File: config.mk
export PLATFORM = ihp-sg13g2
export DESIGN_NAME = ru_hazard_scheduler_flat
export DESIGN_NICKNAME = d
export VERILOG_FILES = /design/src/rtl/ru_pkg.sv /design/src/rtl/ru_hazard_scheduler_if.sv /design/src/rtl/ru_edge_fifo.sv /design/src/rtl/ru_hazard_scheduler.sv /design/src/flat_wrapper.sv
export SDC_FILE = /design/constraint.sdc
export NUM_CORES = 1
export LEC_CHECK = 0
export BUFFER_PORTS_ARGS = -buffer_cell sg13g2_buf_2
export CORE_ASPECT_RATIO = 0.8
export CORE_MARGIN = 25
export CORE_UTILIZATION = 60
export CTS_BUF_LIST = sg13g2_buf_16
export DETAILED_ROUTE_END_ITERATION = 10
export PLACE_DENSITY = 0.92
export SYNTH_ARGS = -nofsm -noshare
export SYNTH_HDL_FRONTEND = slang
export SYNTH_SLANG_ARGS = --single-unit
export TNS_END_PERCENT = 10
File: constraint.sdc
create_clock -name clk -period 2.3 [get_ports clk]
set_input_delay 0.345 -clock clk [delete_from_list [all_inputs] [get_ports clk]]
set_output_delay 0.345 -clock clk [all_outputs]
set_load 0.01 [all_outputs]
File: src/rtl/ru_pkg.sv
// Shared state encoding and default sizing for the read-update issue path.
package ru_pkg;

   localparam int RU_ADDRW     = 16;
   localparam int RU_WL        = 32;
   localparam int RU_CNTW      = 32;
   localparam int RU_MEM_LAT   = 2;
   localparam int RU_PIPEDEPTH = 3;
   // Issue to write-visible: memory read stages, RU pipe, one write stage.
   localparam int RU_INFLIGHT  = RU_MEM_LAT + RU_PIPEDEPTH + 1;

   typedef enum logic [1:0] {
      IDLE  = 2'd0,
      RUN   = 2'd1,
      DRAIN = 2'd2,
      DONE  = 2'd3
   } ru_state_e;

endpackage

File: src/rtl/ru_hazard_scheduler_if.sv
// Edge stream into the scheduler and issue bus out to the RU pipeline.
interface ru_hazard_scheduler_if
   import ru_pkg::*;
#(
   parameter int ADDRW = RU_ADDRW,
   parameter int WL    = RU_WL
);
   logic             in_valid;
   logic             in_ready;
   logic [ADDRW-1:0] in_addr;
   logic [WL-1:0]    in_value;
   logic             issue_valid;
   logic [ADDRW-1:0] issue_src;
   logic [WL-1:0]    issue_value;

   modport master (
      output in_valid, in_addr, in_value,
      input  in_ready,
      input  issue_valid, issue_src, issue_value
   );

   modport slave (
      input  in_valid, in_addr, in_value,
      output in_ready,
      output issue_valid, issue_src, issue_value
   );
endinterface

File: src/rtl/ru_edge_fifo.sv
// Synchronous edge FIFO: a push is visible at head the next cycle; pushes while full are dropped,
// so the caller must gate push with !full (a pop does not free a slot in the same cycle).
module ru_edge_fifo #(
   parameter int DEPTH = 4,
   parameter int W     = 48
) (
   input  logic         clk,
   input  logic         rst_n,
   input  logic         push,
   input  logic         pop,
   input  logic [W-1:0] din,
   output logic [W-1:0] head,
   output logic         full,
   output logic         empty
);
   localparam int AW = $clog2(DEPTH);

   logic [W-1:0] mem [DEPTH];
   logic [AW:0]  wptr;
   logic [AW:0]  rptr;

   // Extra pointer bit distinguishes full from empty when the indices match.
   assign empty = (wptr == rptr);
   assign full  = (wptr[AW] != rptr[AW]) && (wptr[AW-1:0] == rptr[AW-1:0]);
   assign head  = mem[rptr[AW-1:0]];

   always_ff @(posedge clk) begin
      if (!rst_n) begin
         wptr <= '0;
         rptr <= '0;
      end else begin
         if (push && !full)
            wptr <= wptr + (AW+1)'(1);
         if (pop && !empty)
            rptr <= rptr + (AW+1)'(1);
      end
   end

   always_ff @(posedge clk) begin
      if (push && !full)
         mem[wptr[AW-1:0]] <= din;
   end
endmodule

File: src/rtl/ru_hazard_scheduler.sv
// RU issue controller: FIFO head issues combinationally in the same cycle unless a RAW hazard
// or stallwrite holds it; upstream is backpressured through in_ready when the FIFO is full.
module ru_hazard_scheduler
   import ru_pkg::*;
#(
   parameter int ADDRW     = RU_ADDRW,
   parameter int WL        = RU_WL,
   parameter int INFLIGHT  = RU_INFLIGHT,
   parameter int FIFODEPTH = 4,
   parameter int CNTW      = RU_CNTW
) (
   input  logic                 clk,
   input  logic                 rst_n,
   input  logic                 start,
   input  logic [CNTW-1:0]      num_edges,
   input  logic                 stallwrite,
   input  logic                 wb_valid,
   ru_hazard_scheduler_if.slave eif,
   output logic                 ru_ena,
   output logic                 busy,
   output logic                 done,
   output logic [CNTW-1:0]      hazard_cnt
);
   ru_state_e           state, state_nxt;
   logic [CNTW-1:0]     n_edges, accepted, completed, haz_q;
   logic                fifo_full, fifo_empty, push, advance, hazard, sb_busy;
   logic                in_rdy, issue_vld;
   logic [ADDRW+WL-1:0] head_dat;
   logic [ADDRW-1:0]    head_addr;
   logic [WL-1:0]       head_value;
   logic [INFLIGHT-1:0] sb_vld;
   logic [ADDRW-1:0]    sb_addr [INFLIGHT];

   ru_edge_fifo #(.DEPTH(FIFODEPTH), .W(ADDRW+WL)) u_fifo (
      .clk   (clk),
      .rst_n (rst_n),
      .push  (push),
      .pop   (issue_vld),
      .din   ({eif.in_addr, eif.in_value}),
      .head  (head_dat),
      .full  (fifo_full),
      .empty (fifo_empty)
   );

   assign head_addr  = head_dat[ADDRW+WL-1:WL];
   assign head_value = head_dat[WL-1:0];

   // Outputs are forced quiet while reset is held, not only after it is sampled.
   assign ru_ena     = rst_n && (state == RUN || state == DRAIN);
   assign busy       = rst_n && (state != IDLE);
   assign done       = rst_n && (state == DONE);
   assign hazard_cnt = rst_n ? haz_q : '0;
   assign advance    = ru_ena && !stallwrite;
   assign in_rdy     = rst_n && (state == RUN) && !fifo_full && (accepted < n_edges);
   assign push       = eif.in_valid && in_rdy;
   assign issue_vld  = advance && !fifo_empty && !hazard;
   assign sb_busy    = |sb_vld;

   assign eif.in_ready    = in_rdy;
   assign eif.issue_valid = issue_vld;
   assign eif.issue_src   = issue_vld ? head_addr : '0;
   assign eif.issue_value = issue_vld ? head_value : '0;

   // The oldest entry is in its write cycle, and a read issued now already observes it.
   always_comb begin
      hazard = 1'b0;
      for (int k = 0; k < INFLIGHT-1; k++)
         if (sb_vld[k] && sb_addr[k] == head_addr)
            hazard = 1'b1;
      hazard = hazard && !fifo_empty;
   end

   always_comb begin
      state_nxt = state;
      case (state)
         IDLE:    if (start) state_nxt = (num_edges == '0) ? DRAIN : RUN;
         RUN:     if (accepted == n_edges) state_nxt = DRAIN;
         DRAIN:   if (fifo_empty && !sb_busy && completed == n_edges) state_nxt = DONE;
         DONE:    state_nxt = IDLE;
         default: state_nxt = IDLE;
      endcase
   end

   always_ff @(posedge clk) begin
      if (!rst_n) begin
         state     <= IDLE;
         n_edges   <= '0;
         accepted  <= '0;
         completed <= '0;
         haz_q     <= '0;
      end else begin
         state <= state_nxt;
         if (state == IDLE && start) begin
            n_edges   <= num_edges;
            accepted  <= '0;
            completed <= '0;
            haz_q     <= '0;
         end else begin
            if (push)
               accepted <= accepted + CNTW'(1);
            if (wb_valid && state != IDLE)
               completed <= completed + CNTW'(1);
            if (advance && hazard && haz_q != '1)
               haz_q <= haz_q + CNTW'(1);
         end
      end
   end

   // Shifts only on advance so it stays in step with the frozen RU pipeline.
   always_ff @(posedge clk) begin
      if (!rst_n)
         sb_vld <= '0;
      else if (advance)
         sb_vld <= {sb_vld[INFLIGHT-2:0], issue_vld};
   end

   always_ff @(posedge clk) begin
      if (advance) begin
         sb_addr[0] <= eif.issue_src;
         for (int k = 1; k < INFLIGHT; k++)
            sb_addr[k] <= sb_addr[k-1];
      end
   end
endmodule
File: src/flat_wrapper.sv
// flat-port wrapper written by rule: the top's interface ports become plain ports
module ru_hazard_scheduler_flat import ru_pkg::*;
#(
   parameter int ADDRW     = RU_ADDRW,
   parameter int WL        = RU_WL,
   parameter int INFLIGHT  = RU_INFLIGHT,
   parameter int FIFODEPTH = 4,
   parameter int CNTW      = RU_CNTW
)
  (clk, rst_n, start, num_edges, stallwrite, wb_valid, ru_ena, busy, done, hazard_cnt, eif_in_valid, eif_in_addr, eif_in_value, eif_in_ready, eif_issue_valid, eif_issue_src, eif_issue_value);
  ru_hazard_scheduler_if #(.ADDRW(ADDRW), .WL(WL)) eif_i ();
  input  logic clk;
  input  logic rst_n;
  input  logic start;
  input  logic [CNTW-1:0] num_edges;
  input  logic stallwrite;
  input  logic wb_valid;
  output logic ru_ena;
  output logic busy;
  output logic done;
  output logic [CNTW-1:0] hazard_cnt;
  input wire logic [$bits(eif_i.in_valid)-1:0] eif_in_valid;
  input wire logic [$bits(eif_i.in_addr)-1:0] eif_in_addr;
  input wire logic [$bits(eif_i.in_value)-1:0] eif_in_value;
  output wire logic [$bits(eif_i.in_ready)-1:0] eif_in_ready;
  output wire logic [$bits(eif_i.issue_valid)-1:0] eif_issue_valid;
  output wire logic [$bits(eif_i.issue_src)-1:0] eif_issue_src;
  output wire logic [$bits(eif_i.issue_value)-1:0] eif_issue_value;
  assign eif_i.in_valid = eif_in_valid;
  assign eif_i.in_addr = eif_in_addr;
  assign eif_i.in_value = eif_in_value;
  assign eif_in_ready = eif_i.in_ready;
  assign eif_issue_valid = eif_i.issue_valid;
  assign eif_issue_src = eif_i.issue_src;
  assign eif_issue_value = eif_i.issue_value;
  ru_hazard_scheduler #(.ADDRW(ADDRW), .WL(WL), .INFLIGHT(INFLIGHT), .FIFODEPTH(FIFODEPTH), .CNTW(CNTW)) u_core (.clk(clk), .rst_n(rst_n), .start(start), .num_edges(num_edges), .stallwrite(stallwrite), .wb_valid(wb_valid), .eif(eif_i), .ru_ena(ru_ena), .busy(busy), .done(done), .hazard_cnt(hazard_cnt));
endmodule
==> flow_metrics.tcl, run 1 <==
set metrics [dict create \
    status "complete, but fails checks" \
    violations "negative setup slack" \
    drt-initial-drc-count 1224 \
    wl_metal2_microns 45200 \
    gr-total-overflow 0 \
    clock.fmax_ghz 0.378 \
    synth.top_cells.by_area "dfrbpq_1, mux2_1, mux4_1" \
    htreeDepth 3 \
    total_power_w 0.0189 \
    syn_avg_cell_area_sq_um 19.4 \
    wl_metal3_microns 34800 \
    yosysSeqAreaShare 0.504 \
    synthToLayoutAreaGrowth_pct 19.5 \
    maxCapViolCount 0 \
    crit_path_start_kind "flip-flop" \
    synth_area_sq_um 40400 \
    core-area_sq_um 66700 \
    num_rows 61 \
    route.metal4.wl_microns 5280 \
    tightestPinTransition_ps 373 \
    numCtsBuffers 61 \
    relSlewSlack 0.851 \
    die_w_microns 340 \
    final_nets 2828 \
    viasPerCell 6.22 \
    ys_seq_elements 416 \
    yosys_most_used_dff "dfrbpq_1" \
    p_leak_nw 1520 \
    detail-route-antenna-nets 0 \
    final.min_clock_period_ps 2640 \
    clock_sinks 416 \
    post_synth_num_cell_types 37 \
    ir_drop_v 0.00502 \
    fin_skew_ps 7.77 \
    grt_max_degree 9 \
    synth_most_common_cell "dfrbpq_1" \
    r2r_slack_ps -300 \
    taps 0 \
    holdBufCountCts 0 \
    fillers 2667 \
    initial_utilization 0.606 \
    rsz0062_at_grt "yes" \
    yosysTopAreaCellShare 0.504 \
    vias 17100 \
    syn-instance-count 2084 \
    critical_path_required_ps 1960 \
    clock_latency_ps 280 \
    synth_common_cells "dfrbpq_1, mux2_1, buf_1, nor2_1, nand2_1" \
    power_density_nw_per_um2 392 \
    dpl.hpwl_microns 62800 \
    place_inst 2657 \
    die_h_microns 282 \
    avgRoutedWirePerCell_microns 31.1 \
    antenna_found_initial 0 \
    grt_pass1_vias 17400 \
    dp_slack_ps -148 \
    worstPathArrival_ps 2300 \
    endpoint_kind "output pin" \
    die_area_sq_um 96000 \
    drv_fanout 0 \
    timing.final.crit_share 1.15 \
    io_buffers 170 \
    drt-pass1-iter-count 5 \
    clockBufferDepth 3 \
    finalWorstSetupSlack_ps -345 \
    synth_largest_area_cell "dfrbpq_1" \
    path_max_fanout 7 \
    drc 0 \
    final_util 0.724 \
    gp_congestion 0.535 \
    antenna_cells 0 \
    cts_tree "done" \
    slew_violations 0 \
    hold_viol 0 \
    wl_microns 85400 \
    drive_above_1_share 0.136 \
    worst-setup-path-type "flip-flop to output pin" \
    grt.total_usage 0.112 \
    cts.reportedPaths.clkPinSlew_ps 20 \
    synth_warnings 1 \
    grt_pass1_wl_microns 129000 \
    io_pins 171 \
    stdcell_count 2744 \
    holdCritPathClass "input port to flip-flop" \
    setup_violations 81 \
    root_buffer "buf_16" \
]
==> cell usage in the layout (no fill, tap or decap), types with 2 or more instances in the layout <==
master | synthesis | routed
or4_1 | 2 | 2
nand3b_1 | 10 | 10
buf_8 | 21 | 31
or2_1 | 9 | 9
nand2b_1 | 36 | 36
buf_16 | 1 | 69
mux2_1 | 290 | 283
a21oi_2 | 0 | 11
xnor2_1 | 102 | 102
o21ai_1 | 83 | 83
and2_1 | 83 | 82
mux2_2 | 0 | 7
a21o_1 | 7 | 7
nor2_2 | 2 | 16
dfrbpq_1 | 416 | 414
xor2_1 | 53 | 53
nor2_1 | 114 | 100
a221oi_1 | 11 | 11
a22oi_1 | 8 | 8
inv_2 | 2 | 2
nor2b_1 | 32 | 32
nor3_2 | 0 | 4
buf_4 | 34 | 11
or3_1 | 34 | 33
buf_2 | 55 | 201
nor3_1 | 26 | 22
nor4_2 | 2 | 10
a21oi_1 | 100 | 89
nand2_1 | 109 | 106
and4_1 | 17 | 17
buf_1 | 125 | 171
inv_1 | 80 | 79
nor4_1 | 29 | 21
and3_1 | 16 | 15
dfrbpq_2 | 0 | 2
nand4_1 | 54 | 54
tiehi | 1 | 416
nand3_1 | 75 | 75
nand2_2 | 0 | 3
mux4_1 | 42 | 42
==> routing by layer <==
layer,track usage,share of wire
Metal3,0.167,0.41
Metal2,0.287,0.53
Metal4,0.00782,0.062
Metal5,0,0.0015
==> logic make-up after synthesis <==
logic type,count (synthesis),synth area share
other,1,0.000180
XOR/XNOR,155,0.0557
flip-flops,416,0.504
buffers and inverters,320,0.0722
AND/OR/NAND/NOR,651,0.149
AO/OA/AOI/OAI,209,0.0494
multiplexers,332,0.170
==> cell type report <==
type,instances,area [sq um],share of cell area
clock buffer,65,2950,0.0610
inverter,82,463,0.00958
multi-input combinational,1347,17400,0.359
sequential,416,20400,0.422
tie,416,3020,0.0625
timing repair buffer,418,4140,0.0856
==> power breakdown <==
group,switching [W],internal [W]
clock,0.00214,0.00410
sequential,0.000268,0.0105
combinational,0.000996,0.000933
==> worst max-delay path, stage by stage (launching register included) <==
cell and delay [ps]:
dfrbpq_2 240, buf_8 110, buf_1 100, mux4_1 230, xnor2_1 190, nand4_1 300, nor4_2 150, a221oi_1 100
and2_2 140, nand2_2 90, inv_8 80, buf_8 100, and2_1 80, buf_2 90
==> repair_timing <==
| item | CTS | global route |
|---|---|---|
| pin swaps | 13 | 19 |
| endpoints found under the setup margin | 126 | 235 |
| gates cloned | 0 | 0 |
| resized for setup | 73 | 58 |
| hold endpoints to repair | 0 | 0 |
| setup buffers | 14 | 9 |
==> worst paths after layout <==
check,from,endpoint,depth (start not counted)
max,flip-flop,eif_issue_value[17],13
min,num_edges[17],u_core.n_edges[17],3
max reg2reg,flip-flop,u_core.haz_q[5],18
min reg2reg,u_core.sb_vld[5],u_core.sb_vld[5],2
==> registers in the layout (all words and copies together) (netlist names), named ones only <==
register,cells
u_core.haz_q,32
u_core.u_fifo.mem,192
u_core.u_fifo.rptr,3
u_core.n_edges,32
u_core.u_fifo.wptr,3
u_core.state,2
u_core.completed,32
u_core.sb_addr,80
u_core.sb_vld,6
u_core.accepted,32
==> metrics by stage <==
| stage | instance area, sq um | hold WS [ps] | setup TNS (ps) |
|---|---|---|---|
| after floorplan | 43400 | 266 | 0 |
| after global placement | 44400 | 279 | -1520 |
| after detailed placement | 44400 | 304 | -7250 |
| after CTS | 48000 | 207 | -9110 |
| after global routing | 48300 | 217 | -38690 |
| final | 48300 | 250 | -18970 |
No activity file was read; power rests on OpenSTA's default activity.
==> run 2: changes to the inputs <==
--- a/config.mk
+++ b/config.mk
@@ -5,6 +5,7 @@
 export SDC_FILE = /design/constraint.sdc
 export NUM_CORES = 1
 export LEC_CHECK = 0
+export ABC_AREA = 1
 export BUFFER_PORTS_ARGS = -buffer_cell sg13g2_buf_2
 export CORE_ASPECT_RATIO = 0.8
 export CORE_MARGIN = 25
==> constraint.sdc (replaced) <==
create_clock -name clk -period 3 [get_ports clk]
set_input_delay 0.45 -clock clk [delete_from_list [all_inputs] [get_ports clk]]
set_output_delay 0.45 -clock clk [all_outputs]
set_load 0.01 [all_outputs]
==> flow_metrics.tcl, run 2 <==
set metrics [dict create \
    status "finished, final reports clean" \
    syn_avg_cell_area_sq_um 14.5 \
    antenna_cells 0 \
    cpPeakStageDelay_ps 200 \
    ys_seq_elements 416 \
    crit_cells 17 \
    cts_tree "done" \
    path_max_fanout 8 \
    relSlewSlack 0.846 \
    worst-setup-path-type "flip-flop to output pin" \
    core-area_sq_um 64900 \
    ir_drop_v 0.00751 \
    tns_ps 0 \
    drive_above_1_share 0.0986 \
    num_rows 60 \
    syn-instance-count 2729 \
    grt_pass1_vias 20100 \
    grt.total_usage 0.120 \
    grt_max_degree 9 \
    clock_sinks 416 \
    numCtsBuffers 61 \
    synth_most_common_cell "nand2_1" \
    r2r_cells 20 \
    busiest_layer "Metal2" \
    maxCapViolCount 0 \
    slowest_stage "dfrbpq_2" \
    yosysTopAreaCellShare 0.516 \
    cts.reportedPaths.clkPinSlew_ps 20 \
    r2r_slack_ps 250 \
    critPathCapture "eif_issue_src[6]" \
    synth_largest_area_cell "dfrbpq_1" \
    hold_ws_ps 290 \
    worstPathCellList "buf_8 -> buf_2 -> o21ai_1 -> nand2_2 -> buf_8 -> nand2_1 -> nand3b_1 -> nor4_2 -> nand3_1 -> nor4_2 -> nand3b_1 -> nor3_2 -> nand2_2 -> buf_2 -> buf_2 -> nor2_1 -> buf_2" \
    grt_pass1_wl_microns 136000 \
    drt-initial-drc-count 2018 \
    root_buffer "buf_16" \
    metal4_usage 0.00694 \
    dpl.hpwl_microns 70200 \
    power_density_nw_per_um2 368 \
    yosysSeqAreaShare 0.516 \
    critPathBufInv 6 \
    final_common_cell "nand2_1" \
    die_h_microns 279 \
    die_w_microns 337 \
    holdCritPathClass "flip-flop to flip-flop" \
    largest_register_ffs 192 \
    cp_top_family "simple AND/OR/NAND/NOR gates" \
    final.min_clock_period_ps 2920 \
    final_util 0.731 \
    avgRoutedWirePerCell_microns 26.2 \
    drt-pass1-iter-count 5 \
    gr-usage-metal3 0.179 \
    synth_common_cells "nand2_1, dfrbpq_1, inv_1, o21ai_1, nor2_1" \
    fin_skew_ps 7.88 \
    critical_path_required_ps 2550 \
    initial_utilization 0.608 \
    slew_violations 0 \
    yosys_most_used_dff "dfrbpq_1" \
    taps 0 \
    place_inst 3337 \
    clockBufferDepth 3 \
    drc 0 \
    fillers 2815 \
    clock_latency_ps 280 \
    synth.top_cells.by_area "dfrbpq_1, nand2_1, o21ai_1" \
    multi_input_area_sq_um 15800 \
    synth_warnings 1 \
    rsz0062_at_grt "yes" \
    use_metal2 0.304 \
    most-common-layout-cells "nand2_1, tiehi, dfrbpq_1" \
    clock.fmax_ghz 0.342 \
    worstPathArrival_ps 2470 \
    timing.final.crit_share 0.974 \
    drv_fanout 0 \
    endpoint_kind "output pin" \
    htreeDepth 3 \
    antenna_found_initial 0 \
    detail-route-antenna-nets 0 \
    final_nets 3491 \
    crit_top_cell "buf_2" \
    wl_microns 89400 \
    io_buffers 170 \
    crit_path_start_kind "flip-flop" \
    synth_area_sq_um 39500 \
    viasPerCell 6.18 \
    vias 21100 \
    gp_congestion 0.605 \
    post_synth_num_cell_types 37 \
    tightestPinTransition_ps 386 \
    io_pins 171 \
    p_leak_nw 1390 \
    die_area_sq_um 94100 \
    gr-total-overflow 0 \
    synthToLayoutAreaGrowth_pct 20.1 \
    r2r-end "u_core.haz_q[28]" \
    setup_violations 0 \
    hold_viol 0 \
    stdcell_count 3407 \
    ff_latch_area_sq_um 20400 \
]
==> run 2: cells by family after synthesis <==
logic type,share of synthesized area
AOI/OAI and AO/OA,0.145
xor gates and xnor gates,0.0169
buffers and inverters,0.0857
DFF,0.516
other,0.000184
and+or+nand+nor,0.236
==> run 2: tightest hold or removal path: stages, from the launching register on <==
cell	delay [ps]
dfrbpq_1	170
nand2_1	40
o21ai_1	40
==> run 2: final cells by class <==
class                   instances  share of cell area
repair buffers                387              0.0706
flip-flops and latches        416               0.430
multi-input cells            1780               0.333
inverters                     343              0.0406
tie cells                     416              0.0637
clock buffers                  65              0.0622
==> run 2: how the worst min path moves through the flow <==
stage	startpoint	end	depth (start not counted)
detailed placement	u_core.u_fifo.mem[1][47]	u_core.u_fifo.mem[1][47]	2
global route	u_core.u_fifo.mem[2][2]	u_core.u_fifo.mem[2][2]	2
finish	u_core.u_fifo.mem[2][22]	u_core.u_fifo.mem[2][22]	2
global placement	u_core.u_fifo.mem[2][2]	u_core.u_fifo.mem[2][2]	2
floorplan	u_core.sb_addr[1][11]	u_core.sb_addr[1][11]	2
CTS	u_core.u_fifo.mem[1][47]	u_core.u_fifo.mem[1][47]	2
==> run 2: metal layers <==
layer | wire length [microns] | vias to the layer above
Metal2 | 44700 | 9473
Metal5 | 809 | -
Metal4 | 7390 | 106
Metal1 | - | 10200
Metal3 | 36400 | 1309
==> run 2: report_power, final <==
group	total, W	internal [W]	switching, W
logic	0.00319	0.00107	0.00211
clock network	0.00476	0.00315	0.00161
registers	0.00951	0.00897	0.000533
==> run 2: metrics by stage <==
step           setup slack (ps)  instance area, sq um  power (W)
2_1_floorplan               632                 42500     0.0115
3_3_place_gp                241                 44100     0.0122
3_5_place_dp               86.5                 44100     0.0125
4_1_cts                   0.505                 47100     0.0173
5_1_grt                   -26.2                 47400     0.0180
6_report                   77.7                 47400     0.0175
==> run 2: repair_timing <==
action,4_1_cts,5_1_grt
hold buffers,0,0
resized for setup,17,55
pin swaps,0,6
setup buffers,1,4
cloned,0,0
setup endpoints to repair,49,53
endpoints found under the hold margin,0,0
==> run 3: changes to the inputs <==
--- a/config.mk
+++ b/config.mk
@@ -7,9 +7,11 @@
 export LEC_CHECK = 0
 export ABC_AREA = 1
 export BUFFER_PORTS_ARGS = -buffer_cell sg13g2_buf_2
+export CELL_PAD_IN_SITES_DETAIL_PLACEMENT = 2
+export CELL_PAD_IN_SITES_GLOBAL_PLACEMENT = 2
 export CORE_ASPECT_RATIO = 0.8
 export CORE_MARGIN = 25
-export CORE_UTILIZATION = 60
+export CORE_UTILIZATION = 39
 export CTS_BUF_LIST = sg13g2_buf_16
 export DETAILED_ROUTE_END_ITERATION = 10
 export PLACE_DENSITY = 0.92
==> flow_metrics.tcl, run 3 (same netlist as run 2, synthesis figures left out) <==
set metrics [dict create \
    status "finished, final reports clean" \
    drc 0 \
    p_leak_nw 3380 \
    hold_viol 0 \
    synthToLayoutAreaGrowth_pct 21.7 \
    drive_above_1_share 0.114 \
    holdCritPathClass "flip-flop to flip-flop" \
    slew_violations 0 \
    hold_ws_ps 294 \
    worst-setup-path-type "flip-flop to output pin" \
    numCtsBuffers 61 \
    r2r-end "u_core.haz_q[18]" \
    wl_metal2_microns 69300 \
    gr-total-overflow 0 \
    final_nets 3523 \
    io_buffers 170 \
    critical_path_required_ps 2550 \
    ir_drop_v 0.0110 \
    cts_tree "done" \
    final_util 0.483 \
    drv_fanout 0 \
    die_h_microns 335 \
    vias 22000 \
    worst_hold_path.num_cells 2 \
    final.min_clock_period_ps 2990 \
    gp_congestion 0.546 \
    drt-pass1-iter-count 5 \
    drt-initial-drc-count 1600 \
    worstReg2RegStart "u_core.haz_q[1]" \
    total_power_w 0.0182 \
    tightestPinTransition_ps 506 \
    clock.fmax_ghz 0.334 \
    wl_microns 126000 \
    power_density_nw_per_um2 380 \
    holdBufCountCts 0 \
    grt.total_usage 0.109 \
    cts.reportedPaths.clkPinSlew_ps 30 \
    fillers 6448 \
    grt_pass1_vias 22600 \
    clock_sinks 416 \
    num_rows 74 \
    io_pins 171 \
    initial_utilization 0.397 \
    fin_skew_ps 12.8 \
    relSlewSlack 0.798 \
    antenna_found_initial 0 \
    core-area_sq_um 99400 \
    path_max_fanout 8 \
    grt_max_degree 9 \
    dpl.hpwl_microns 88800 \
    detail-route-antenna-nets 0 \
    crit_path_start_kind "flip-flop" \
    largest_register_ffs 192 \
    timing.final.crit_share 0.997 \
    viasPerCell 6.40 \
    worstPathArrival_ps 2540 \
    wl_metal3_microns 48500 \
    final_common_cell "nand2_1" \
    avgRoutedWirePerCell_microns 36.6 \
    endpoint_kind "output pin" \
    critPathCapture "eif_issue_value[23]" \
    route.metal4.wl_microns 7630 \
    clock_latency_ps 300 \
    tns_ps 0 \
    grt_pass1_wl_microns 175000 \
    setup_violations 0 \
    r2r_slack_ps 50 \
    antenna_cells 0 \
    most-common-layout-cells "nand2_1, tiehi, dfrbpq_1" \
    maxCapViolCount 0 \
    taps 0 \
    die_area_sq_um 136000 \
    root_buffer "buf_16" \
    htreeDepth 3 \
    dp_slack_ps -60.0 \
    r2r_cells 23 \
    finalWorstSetupSlack_ps 8.54 \
    die_w_microns 406 \
    rsz0062_at_grt "yes" \
    clockBufferDepth 3 \
]
==> run 3: report_power, final <==
group | switching (W) | internal [W] | total (W)
clock network | 0.00180 | 0.00315 | 0.00496
registers | 0.000614 | 0.00897 | 0.00959
logic | 0.00251 | 0.00118 | 0.00369
total | 0.00493 | 0.0133 | 0.0182
==> run 3: routing by layer <==
| layer | vias to the layer above | track usage | part of all wire |
|---|---|---|---|
| Metal1 | 10300 | - | - |
| Metal2 | 10800 | 0.284 | 0.55 |
| Metal3 | 883 | 0.161 | 0.39 |
| Metal4 | 36 | 0.00402 | 0.061 |
| Metal5 | - | 0.000324 | 0.0036 |
==> run 3: critical path, cell delays in order (launching register included) <==
cell      delay (ps)
dfrbpq_2         250
buf_8            110
buf_4            110
a21oi_1           80
o21ai_1           60
nand2_2          180
buf_1            130
nor2_1           140
nor2_1           100
nand3_1           70
nor3_1            60
nand3_1           70
nand3b_1         100
nor3_2           100
nand2_2          110
buf_8            130
buf_16            90
buf_8             70
a221oi_1         130
buf_2            140
==> run 3: metrics by stage <==
stage                     area, sq um  std cells
final                           48000       3439
after floorplan                 42500       3144
after global placement          44300       3343
after detailed placement        44300       3343
after global routing            48000       3439
after CTS                       47600       3423
==> run 3: final cells by class <==
type	instances	area, sq um	share of cell area
Tie cell	416	3020	0.0628
Timing Repair Buffer	419	3810	0.0794
Sequential cell	416	20400	0.424
Multi-Input combinational cell	1780	15900	0.332
Inverter	343	1940	0.0403
Clock buffer	65	2950	0.0614
==> run 3: how the worst min path moves through the flow <==
stage	end	slack, ps	start
2_1_floorplan	u_core.sb_addr[1][11]	270	u_core.sb_addr[1][11]
6_report	u_core.u_fifo.mem[1][38]	290	u_core.u_fifo.mem[1][38]
4_1_cts	u_core.u_fifo.mem[2][17]	290	u_core.u_fifo.mem[2][17]
3_3_place_gp	u_core.u_fifo.mem[2][6]	280	u_core.u_fifo.mem[2][6]
3_5_place_dp	u_core.u_fifo.mem[2][17]	280	u_core.u_fifo.mem[2][17]
5_1_grt	u_core.u_fifo.mem[1][10]	310	u_core.u_fifo.mem[1][10]
==> run 3: timing repair <==
action / 4_1_cts / 5_1_grt
pin swaps: 6 / 16
setup buffers: 15 / 16
setup endpoints to repair: 67 / 99
gates resized for setup: 50 / 59
